--- config.mk ---
export PLATFORM = asap7
export DESIGN_NAME = plic_gateway
export DESIGN_NICKNAME = d
export VERILOG_FILES = /design/src/rtl/plic_gateway.sv
export SDC_FILE = /design/constraint.sdc
export NUM_CORES = 1
export LEC_CHECK = 0
export ABC_AREA = 1
export ABC_CLOCK_PERIOD_IN_PS = 100
export BUFFER_PORTS_ARGS = -buffer_cell BUFx4_ASAP7_75t_R
export CAP_MARGIN = 20
export CORE_MARGIN = 1.5
export CORE_UTILIZATION = 53
export CORNER = BC
export DETAILED_ROUTE_END_ITERATION = 8
export GPL_ROUTABILITY_DRIVEN = 0
export HOLD_SLACK_MARGIN = 8.0
export PLACE_DENSITY_LB_ADDON = 0.05
export SKIP_CTS_REPAIR_TIMING = 1
export SYNTH_ARGS = -nofsm -noshare
export SYNTH_HDL_FRONTEND = slang
export SYNTH_SLANG_ARGS = --single-unit
export TNS_END_PERCENT = 5
--- constraint.sdc ---
# times in ps, capacitances in fF
create_clock -name clk -period 100 [get_ports clk]
set_input_delay 5 -clock clk [delete_from_list [all_inputs] [get_ports clk]]
set_output_delay 5 -clock clk [all_outputs]
set_load 1 [all_outputs]
--- src/rtl/plic_gateway.sv ---
// Per-source interrupt gateway: 2-flop sync, then IDLE/PENDING/IN_SERVICE tracking feeding the PLIC target.
// Optional PLIC_EDGE_TRIG_EN adds per-source edge triggering with saturating edge counters.
module plic_gateway #(
  parameter int PLIC_SOURCE_COUNT   = 32,
  parameter int PLIC_SOURCE_WIDTH   = 6,
  parameter int PLIC_EDGE_CNT_WIDTH = 2
) (
  input  logic                         clk,
  input  logic                         rst_n,
  input  logic [PLIC_SOURCE_COUNT-1:0] irq_src_i,
`ifdef PLIC_EDGE_TRIG_EN
  input  logic [PLIC_SOURCE_COUNT-1:0] irq_edge_i,
`endif
  input  logic                         claim_req_i,
  input  logic [PLIC_SOURCE_WIDTH-1:0] claim_idx_i,
  input  logic                         complete_req_i,
  input  logic [PLIC_SOURCE_WIDTH-1:0] complete_idx_i,
  output logic [PLIC_SOURCE_COUNT-1:0] irq_pending_o
);

  localparam int N = PLIC_SOURCE_COUNT;

  if ((1 << PLIC_SOURCE_WIDTH) <= N) begin : g_bad_width
    $error("PLIC_SOURCE_WIDTH too small for PLIC_SOURCE_COUNT");
  end
  if (PLIC_EDGE_CNT_WIDTH < 1) begin : g_bad_cnt
    $error("PLIC_EDGE_CNT_WIDTH must be at least 1");
  end

  typedef enum logic [1:0] {
    IDLE       = 2'd0,
    PENDING    = 2'd1,
    IN_SERVICE = 2'd2
  } state_e;

  logic [N-1:0] sync1_q;
  logic [N-1:0] s_q;
  state_e       st_q [N];
  state_e       st_d [N];
  logic [N-1:0] pend_d;
  logic [N-1:0] claim_hit;
  logic [N-1:0] cmpl_hit;
  logic [N-1:0] trig;

  // ID i+1 maps to source i; IDs 0 and out-of-range never match any source.
  always_comb begin
    for (int i = 0; i < N; i++) begin
      claim_hit[i] = claim_req_i    && (claim_idx_i    == PLIC_SOURCE_WIDTH'(i + 1));
      cmpl_hit[i]  = complete_req_i && (complete_idx_i == PLIC_SOURCE_WIDTH'(i + 1));
    end
  end

`ifdef PLIC_EDGE_TRIG_EN
  logic [N-1:0]                   prev_q;
  logic [N-1:0]                   rise;
  logic [PLIC_EDGE_CNT_WIDTH-1:0] cnt_q [N];
  logic [PLIC_EDGE_CNT_WIDTH-1:0] cnt_d [N];

  assign rise = s_q & ~prev_q;
  assign trig = (irq_edge_i & rise) | (~irq_edge_i & s_q);
`else
  assign trig = s_q;
`endif

  always_comb begin
`ifdef PLIC_EDGE_TRIG_EN
    logic inc;
    logic rep;
`endif
    for (int i = 0; i < N; i++) begin
      st_d[i] = st_q[i];
`ifdef PLIC_EDGE_TRIG_EN
      cnt_d[i] = cnt_q[i];
      inc      = irq_edge_i[i] && rise[i] && (st_q[i] != IDLE);
      rep      = 1'b0;
`endif
      case (st_q[i])
        IDLE:       if (trig[i]) st_d[i] = PENDING;
        PENDING:    if (claim_hit[i]) st_d[i] = IN_SERVICE;
        IN_SERVICE: if (cmpl_hit[i]) begin
`ifdef PLIC_EDGE_TRIG_EN
          // An edge arriving with the complete is consumed directly as the re-pend.
          rep     = (cnt_q[i] != '0) || inc;
          st_d[i] = rep ? PENDING : IDLE;
`else
          st_d[i] = IDLE;
`endif
        end
        default:    st_d[i] = IDLE;
      endcase
`ifdef PLIC_EDGE_TRIG_EN
      if (inc && !rep && (cnt_q[i] != '1)) begin
        cnt_d[i] = cnt_q[i] + 1'b1;
      end else if (rep && !inc) begin
        cnt_d[i] = cnt_q[i] - 1'b1;
      end
`endif
      pend_d[i] = (st_d[i] == PENDING);
    end
  end

  always_ff @(posedge clk or negedge rst_n) begin
    if (!rst_n) begin
      sync1_q       <= '0;
      s_q           <= '0;
      irq_pending_o <= '0;
      st_q          <= '{default: IDLE};
`ifdef PLIC_EDGE_TRIG_EN
      prev_q        <= '0;
      cnt_q         <= '{default: '0};
`endif
    end else begin
      sync1_q       <= irq_src_i;
      s_q           <= sync1_q;
      irq_pending_o <= pend_d;
      st_q          <= st_d;
`ifdef PLIC_EDGE_TRIG_EN
      prev_q        <= s_q;
      cnt_q         <= cnt_d;
`endif
    end
  end

endmodule

==> results of run 1 <==
[stage by stage]
step / total power (W) / utilization / setup slack, ps / cell area (sq um)
after floorplan: 0.00182 / - / -2.21 / 97.0
after global placement: 0.00203 / 0.656 / -21.6 / 111
after detailed placement: 0.00203 / 0.656 / -22.7 / 111
after CTS: 0.00431 / 0.690 / -65.0 / 117
after global routing: 0.00465 / 0.829 / -61.2 / 140
final: 0.00454 / 0.829 / -55.2 / 140
[cell usage after synthesis]
master       count  share of area
INVx4            1        0.00096
BUFx4f           1         0.0013
AND2x2           3         0.0029
NAND2x1         75          0.072
AO21x1          32          0.031
BUFx6f           4         0.0064
NAND3x1         33          0.058
OAI21x1         34          0.044
TIEHIx1          1        0.00048
NAND2x2          1         0.0016
NOR3x1           2         0.0035
BUFx2           32          0.026
INVx5            1         0.0011
INVx1          111          0.054
NOR2x1         121           0.12
AOI21x1         32          0.041
NOR2x2           1         0.0016
DFFASRHQNx1    128           0.53
BUFx12f          1         0.0029
[cell usage in the layout (no fill, tap or decap), drive strengths merged]
master	n
AND2	3
INV	118
NAND3	33
DFFASRHQN	128
AOI21	32
BUF	456
OAI21	34
TIEHI	128
NOR2	122
AO21	32
NAND2	76
NOR3	2
[power by group]
part	leakage, nW	internal [W]	total [W]	switching [W]
combinational	69.7	0.000353	0.000701	0.000349
clock	5.28	0.00149	0.00229	0.000802
sequential	15.0	0.00151	0.00155	0.0000320
total	90.0	0.00335	0.00454	0.00118
[layout make-up]
| type | instances | area [sq um] |
|---|---|---|
| tie | 128 | 5.60 |
| tap | 96 | 2.80 |
| inverter | 113 | 5.51 |
| clock buffer | 27 | 5.26 |
| timing repair buffer | 429 | 37.7 |
| sequential | 128 | 48.5 |
| multi-input combinational | 334 | 34.7 |
| clock inverter | 5 | 0.423 |
| fill | 733 | 28.9 |
[sequential cells by signal, indices dropped and copies added (netlist names)]
signal         flops
irq_pending_o     26
s_q               32
st_q              38
sync1_q           32
[per-layer routing]
layer	routed length, um	part of all wire	global-route usage
M5	58	0.026	0.0281
M3	1240	0.56	0.184
M4	189	0.085	0.0314
M6	0	0	0
M2	720	0.33	0.188
M7	0	0	0
[how the worst max path moves through the flow]
stage	endpoint	slack (ps)	cells past startpoint
2_1_floorplan	st_q[45]	-2	5
3_3_place_gp	irq_pending_o[24]	-22	6
3_5_place_dp	irq_pending_o[24]	-23	6
4_1_cts	irq_pending_o[18]	-65	3
5_1_grt	irq_pending_o[11]	-61	3
6_report	irq_pending_o[11]	-55	3
[worst min-delay path, stage by stage]
cell   delay [ps]
BUFx2          10
BUFx4          17
BUFx2          13
[cell families (layout without fill, tap and decap cells)]
kind of cell | count (synthesis) | count (layout) | share of synthesized area
AO/OA/AOI/OAI | 98 | 98 | 0.116
buffers and inverters | 151 | 574 | 0.0919
flip-flops | 128 | 128 | 0.535
other | 1 | 128 | 0.000482
AND/OR/NAND/NOR | 236 | 236 | 0.257
==> impl_metrics.yaml, run 1 <==
power:
  power_density_nw_per_um2: 32300
  ir_drop_mv: 13.4
  p_leak_nw: 90.0
clocking:
  clock_latency_ps: 62
  numCtsBuffers: 17
  cts_tree: "built"
  cts_buffer_depth: 2
  clock-sinks: 128
  clk_pin_slew_ps: 11
  htreeDepth: 4
  root_buffer: "BUFx4"
critical_path:
  timing.critical_path.cells: "INVx2, BUFx3, BUFx6f"
  r2r_slack_ps: -18
  arrival_ps: 150
  worstSetupStartpointType: "register"
  crit_buf_inv: 3
  rr_endpoint: "st_q[25]"
  critPathLaunch: "irq_pending_o[11]"
  crit_slowest_cell: "DFFASRHQNx1"
  r2r_start: "irq_pending_o[19]"
  worstSetupEndpointType: "output pin"
  crit_path_max_incr_delay_ps: 50
  cp_data_required_time_ps: 95
  r2r_cells: 5
  crit_fanout: 3
  cp_top_family: "flip-flops"
  critical_path_class: "reg2out"
timing:
  max_freq_mhz: 6440
  finalCritPeriodShare: 1.55
  worstMarginPinSlew_ps: 60.7
  hold_ws_ps: -28.8
  finalSetupViolations: 95
  drv_slew: 0
  period_needed_ps: 155
  clock_skew_ps: 3.69
  hold_viol: 8
  rsz0062_at_grt: "true"
  setup_tns_ps: -2139
  fin_ws_ps: -55.2
  max_slew_margin: 0.810
hold_path:
  min_to: "sync1_q[23]"
  holdPathStages: 3
  min_path_type: "in2reg"
  min-delay-start: "irq_src_i[23]"
placement:
  portBuffers: 79
  placed_cells: 944
  dp_hpwl_mm: 1.44
synthesis:
  synthCells: 614
  synth.distinct_cells: 19
  postSynthAreaPerCell_sq_um: 0.148
  seq_area_frac_synth: 0.535
  synth_area_sq_um: 90.7
  ys_seq_elements: 128
  yosys_warnings: 1
routing:
  drcViolationCount: 0
  drt-pass1-iter-count: 4
  wl_per_cell_um: 1.76
  drt_iter0_drc: 77
  viasPerCell: 5.73
  vias: 7219
  ant_nets: 0
  wl_mm: 2.21
run:
  drv_cap: 0
finish:
  fin_cells: 1260
  antenna_cells: 0
  nets: 1199
  syn_to_final_growth_pct: 54.9
  drive_gt1_frac: 0.440
floorplan:
  start_util: 0.536
  rows: 48
  fp.dieW_um: 16.1
  die-area_sq_um: 259
  fp.dieH_um: 16.1
  ios: 80
  coreArea_sq_um: 169
global_routing:
  grt_pass1_wl_mm: 2.89
  grt_pass1_vias: 5756
  grt_overflow_total: 0
  grt_max_degree: 32
  track_usage: 0.0884
status:
  violations: "negative hold slack, negative setup slack"
  status: "finished with violations"
Power figures use the tool's default switching activity.
==> run 2, diff against run 1 <==
--- a/config.mk
+++ b/config.mk
@@ -9,6 +9,7 @@
 export ABC_CLOCK_PERIOD_IN_PS = 100
 export BUFFER_PORTS_ARGS = -buffer_cell BUFx4_ASAP7_75t_R
 export CAP_MARGIN = 20
+export CORE_ASPECT_RATIO = 0.75
 export CORE_MARGIN = 1.5
 export CORE_UTILIZATION = 53
 export CORNER = BC
==> run 2 against run 1 <==
Compared with the run above: the run still ends with negative hold slack, negative setup slack unresolved; worst hold slack lost 0.61 ps; first-iteration DRC count grew 35%; register-to-register slack lost 3 ps; largest power group unchanged; utilization grew 0.83 points; via count grew 0.18%; clock skew shrank 0.14 ps; non-clock buffer count shrank 6.
==> impl_metrics.yaml, run 2 (synthesis gave the netlist of run 1 again) <==
power:
  power_density_nw_per_um2: 30900
  ir_drop_mv: 17.2
  p_leak_nw: 89.4
global_routing:
  grt_overflow_total: 0
  track_usage: 0.0889
  grt_pass1_vias: 5786
  grt_pass1_wl_mm: 2.91
  grt_max_degree: 24
timing:
  hold_ws_ps: -29.4
  max_slew_margin: 0.722
  hold_viol: 9
  clock_skew_ps: 3.55
  finalCritPeriodShare: 1.58
  rsz0062_at_grt: "true"
  max_freq_mhz: 6340
  fin_ws_ps: -57.8
  finalSetupViolations: 94
  drv_slew: 0
  period_needed_ps: 158
  worstMarginPinSlew_ps: 88.9
critical_path:
  worstSetupEndpointType: "output pin"
  cp_data_required_time_ps: 95
  arrival_ps: 153
  critPathLaunch: "irq_pending_o[17]"
  worstSetupStartpointType: "register"
  crit_fanout: 3
  r2r_start: "st_q[58]"
  critical_path_class: "reg2out"
routing:
  drcViolationCount: 0
  ant_nets: 0
  drt-pass1-iter-count: 4
  drt_iter0_drc: 104
  wl_mm: 2.22
  viasPerCell: 5.83
  vias: 7232
  wl_per_cell_um: 1.79
clocking:
  clk_pin_slew_ps: 14
  root_buffer: "BUFx4"
  numCtsBuffers: 17
  clock_latency_ps: 63
  cts_buffer_depth: 2
  htreeDepth: 4
  cts_tree: "built"
  clock-sinks: 128
finish:
  layout_commonest_cell: "BUFx2"
  nets: 1193
  fin_cells: 1240
  top_register: "st_q"
  largest_registers: "st_q x38, s_q x32, sync1_q x32"
  most-common-layout-cells: "BUFx2, DFFASRHQNx1, TIEHIx1"
  largest_reg_flops: 38
  syn_to_final_growth_pct: 54.0
  drive_gt1_frac: 0.436
  antenna_cells: 0
  fin_util: 0.838
  finalInstanceArea_sq_um: 140
placement:
  dpl_cell_area_sq_um: 111
  dp_hpwl_mm: 1.43
  portBuffers: 79
  placed_cells: 933
status:
  status: "finished with violations"
  violations: "negative hold slack, negative setup slack"
hold_path:
  min-delay-start: "irq_src_i[21]"
  min_path_type: "in2reg"
run:
  drv_cap: 0
floorplan:
  rows: 41
  die-area_sq_um: 259
  ios: 80
  start_util: 0.544
  coreArea_sq_um: 167
  fp.dieW_um: 18.1
  fp.dieH_um: 14.3
run 2: where the power goes:
| group | switching, W | total, W | leakage (nW) | internal, W |
|---|---|---|---|---|
| Combinational | 0.000349 | 0.000703 | 69.8 | 0.000354 |
| Clock | 0.000906 | 0.00207 | 4.59 | 0.00117 |
| Sequential | 0.0000325 | 0.00154 | 15.0 | 0.00151 |
| Total | 0.00129 | 0.00432 | 89.4 | 0.00303 |
run 2: metrics by stage:
step           setup WS (ps)  hold WS [ps]  TNS [ps]  power [W]
2_1_floorplan          -2.21         -11.9     -36.8    0.00182
3_3_place_gp           -19.8          11.3      -875    0.00203
3_5_place_dp           -23.4          11.3      -967    0.00204
4_1_cts                -64.6         -56.1     -2121    0.00409
5_1_grt                -65.3         -33.0     -2546    0.00443
6_report               -57.8         -29.4     -2203    0.00432
run 2: critical path: stages, from the launching register on:
cell	delay, ps
DFFASRHQNx1	50
INVx2	11
BUFx3	16
BUFx6f	12
run 2: worst paths after layout:
kind / slack (ps) / cells after the start / to
max: -58 / 3 / irq_pending_o[17]
min: -29 / 3 / sync1_q[21]
max reg2reg: -21 / 5 / st_q[59]
min reg2reg: 29 / 1 / s_q[22]
max in group asynchronous: 15 / 7 / st_q[61]
min in group asynchronous: 15 / 6 / sync1_q[5]
run 2: area by class of cell:
cell class,count,area [sq um]
Sequential cell,128,48.5
Timing Repair Buffer,423,37.6
Clock inverter,13,1.62
Tie cell,128,5.60
Inverter,113,5.51
Tap cell,82,2.39
Clock buffer,19,3.83
Fill cell,710,27.1
Multi-Input combinational cell,334,34.6
run 2: routing by layer:
metal | wire (um) | up-vias | global-route usage
M5 | 51 | 0 | 0.0287
M3 | 1170 | 477 | 0.174
M4 | 238 | 65 | 0.0296
M1 | - | 2766 | -
M2 | 760 | 3924 | 0.206
M6 | 0 | 0 | 0
M7 | 0 | - | 0
==> run 3, diff against run 2 <==
--- a/config.mk
+++ b/config.mk
@@ -7,7 +7,7 @@
 export LEC_CHECK = 0
 export ABC_AREA = 1
 export ABC_CLOCK_PERIOD_IN_PS = 100
-export BUFFER_PORTS_ARGS = -buffer_cell BUFx4_ASAP7_75t_R
+export BUFFER_PORTS_ARGS = -buffer_cell BUFx2_ASAP7_75t_R
 export CAP_MARGIN = 20
 export CORE_ASPECT_RATIO = 0.75
 export CORE_MARGIN = 1.5
==> run 3 against run 2 <==
Compared with the run above: the run still ends with negative hold slack, negative setup slack unresolved; via count fell by 1.9%; sequential cell count did not move; cell area fell by 4.9%; global-route usage down 0.20 points; routed wire length fell by 3.5%; fmax fell by 1.5%; clock skew increased by 1.7 ps; die area unchanged; cell count is 3.5% lower; worst hold slack got worse by 5.3 ps; sequential power hardly changed; sequential share of layout area increased by 1.8 points.
==> impl_metrics.yaml, run 3 (synthesis gave the netlist of run 1 again) <==
status:
  status: "finished with violations"
  violations: "negative hold slack, negative setup slack"
finish:
  top_register: "st_q"
  nets: 1149
  finalInstanceArea_sq_um: 133
  most-common-layout-cells: "BUFx2, DFFASRHQNx1, TIEHIx1"
  layout_commonest_cell: "BUFx2"
  antenna_cells: 0
  syn_to_final_growth_pct: 46.4
  largest_reg_flops: 38
  largest_registers: "st_q x38, s_q x32, sync1_q x32"
  drive_gt1_frac: 0.409
timing:
  max_slew_margin: 0.499
  drv_slew: 0
  setup_tns_ps: -2049
  max_freq_mhz: 6240
  period_needed_ps: 160
  hold_viol: 11
  rsz0062_at_grt: "true"
  finalCritPeriodShare: 1.60
  clock_skew_ps: 5.20
  fin_ws_ps: -60.3
  worstMarginPinSlew_ps: 160
  hold_ws_ps: -34.7
  finalSetupViolations: 87
critical_path:
  crit_slowest_cell: "DFFASRHQNx1"
  timing.critical_path.cells: "INVx2, BUFx3, BUFx6f"
  cp_data_required_time_ps: 95
  worstSetupStartpointType: "register"
  crit_path_max_incr_delay_ps: 52
  critical_path_class: "reg2out"
  crit_fanout: 3
  arrival_ps: 155
  r2r_slack_ps: -17
  worstSetupEndpointType: "output pin"
floorplan:
  rows: 41
  fp.dieH_um: 14.3
  ios: 80
  start_util: 0.544
  die-area_sq_um: 259
  fp.dieW_um: 18.1
  coreArea_sq_um: 167
global_routing:
  grt_pass1_wl_mm: 2.86
  grt_max_degree: 43
  grt_overflow_total: 0
  track_usage: 0.0869
  grt_pass1_vias: 5627
routing:
  wl_per_cell_um: 1.79
  wl_mm: 2.15
  viasPerCell: 5.93
  drt_iter0_drc: 97
  drt-pass1-iter-count: 4
  ant_nets: 0
  vias: 7092
  drcViolationCount: 0
placement:
  portBuffers: 79
  dpl_cell_area_sq_um: 108
  dp_hpwl_mm: 1.41
clocking:
  clock_latency_ps: 64
  cts_tree: "built"
  clk_pin_slew_ps: 13
  numCtsBuffers: 17
  htreeDepth: 4
  clock-sinks: 128
  root_buffer: "BUFx4"
  cts_buffer_depth: 2
run:
  drv_cap: 0
power:
  p_leak_nw: 79.9
  power_density_nw_per_um2: 33100
  ir_drop_mv: 19.2
hold_path:
  min_path_type: "in2reg"
## run 3: changes by cell type in the layout (fill, tap and decap cells not counted), sizes merged
cell     delta
BUF        -37
INV         -5
CKINVDC     -2
## run 3: final timing paths
check / endpoint / start / depth (start not counted)
max: irq_pending_o[1] / st_q[60] / 3
min: sync1_q[5] / irq_src_i[5] / 3
max reg2reg: st_q[29] / irq_pending_o[17] / 5
min reg2reg: s_q[29] / sync1_q[29] / 1
max in group asynchronous: s_q[1] / rst_n / 8
min in group asynchronous: st_q[21] / rst_n / 7
## run 3: stage by stage
step           power [W]   util  setup slack (ps)  hold WS [ps]  std cells
6_report         0.00439  0.797             -60.3         -34.7       1196
5_1_grt          0.00449  0.797             -64.8         -37.6       1196
4_1_cts          0.00419  0.682             -61.0         -61.0        962
3_5_place_dp     0.00200  0.650             -20.8          6.12        930
3_3_place_gp     0.00199  0.650             -17.8          6.05        930
2_1_floorplan    0.00182      -             -2.21         -11.9        741
## run 3: layout make-up
type | count | area (sq um)
clock inverter | 6 | 0.496
clock buffer | 26 | 4.93
timing repair buffer | 379 | 31.1
fill | 730 | 33.9
tie | 128 | 5.60
sequential | 128 | 48.5
inverter | 113 | 5.51
multi-input combinational | 334 | 34.3
tap | 82 | 2.39
## run 3: metal layers
layer / global-route usage / up-vias / routed length, um
M6: 0 / 0 / 0
M7: 0 / - / 0
M1: - / 2679 / -
M4: 0.0343 / 61 / 216
M2: 0.205 / 3882 / 755
M3: 0.167 / 470 / 1120
M5: 0.0238 / 0 / 52
## run 3: power breakdown
group          total (W)  internal, W  switching, W
combinational   0.000633     0.000295      0.000338
clock            0.00221      0.00139      0.000819
sequential       0.00155      0.00151     0.0000328
total            0.00439      0.00320       0.00119
## run 3: critical path: cells and delay by family, from the launching register on
family	cells	cell delay [ps]
flops	1	52
buf+inv	3	39
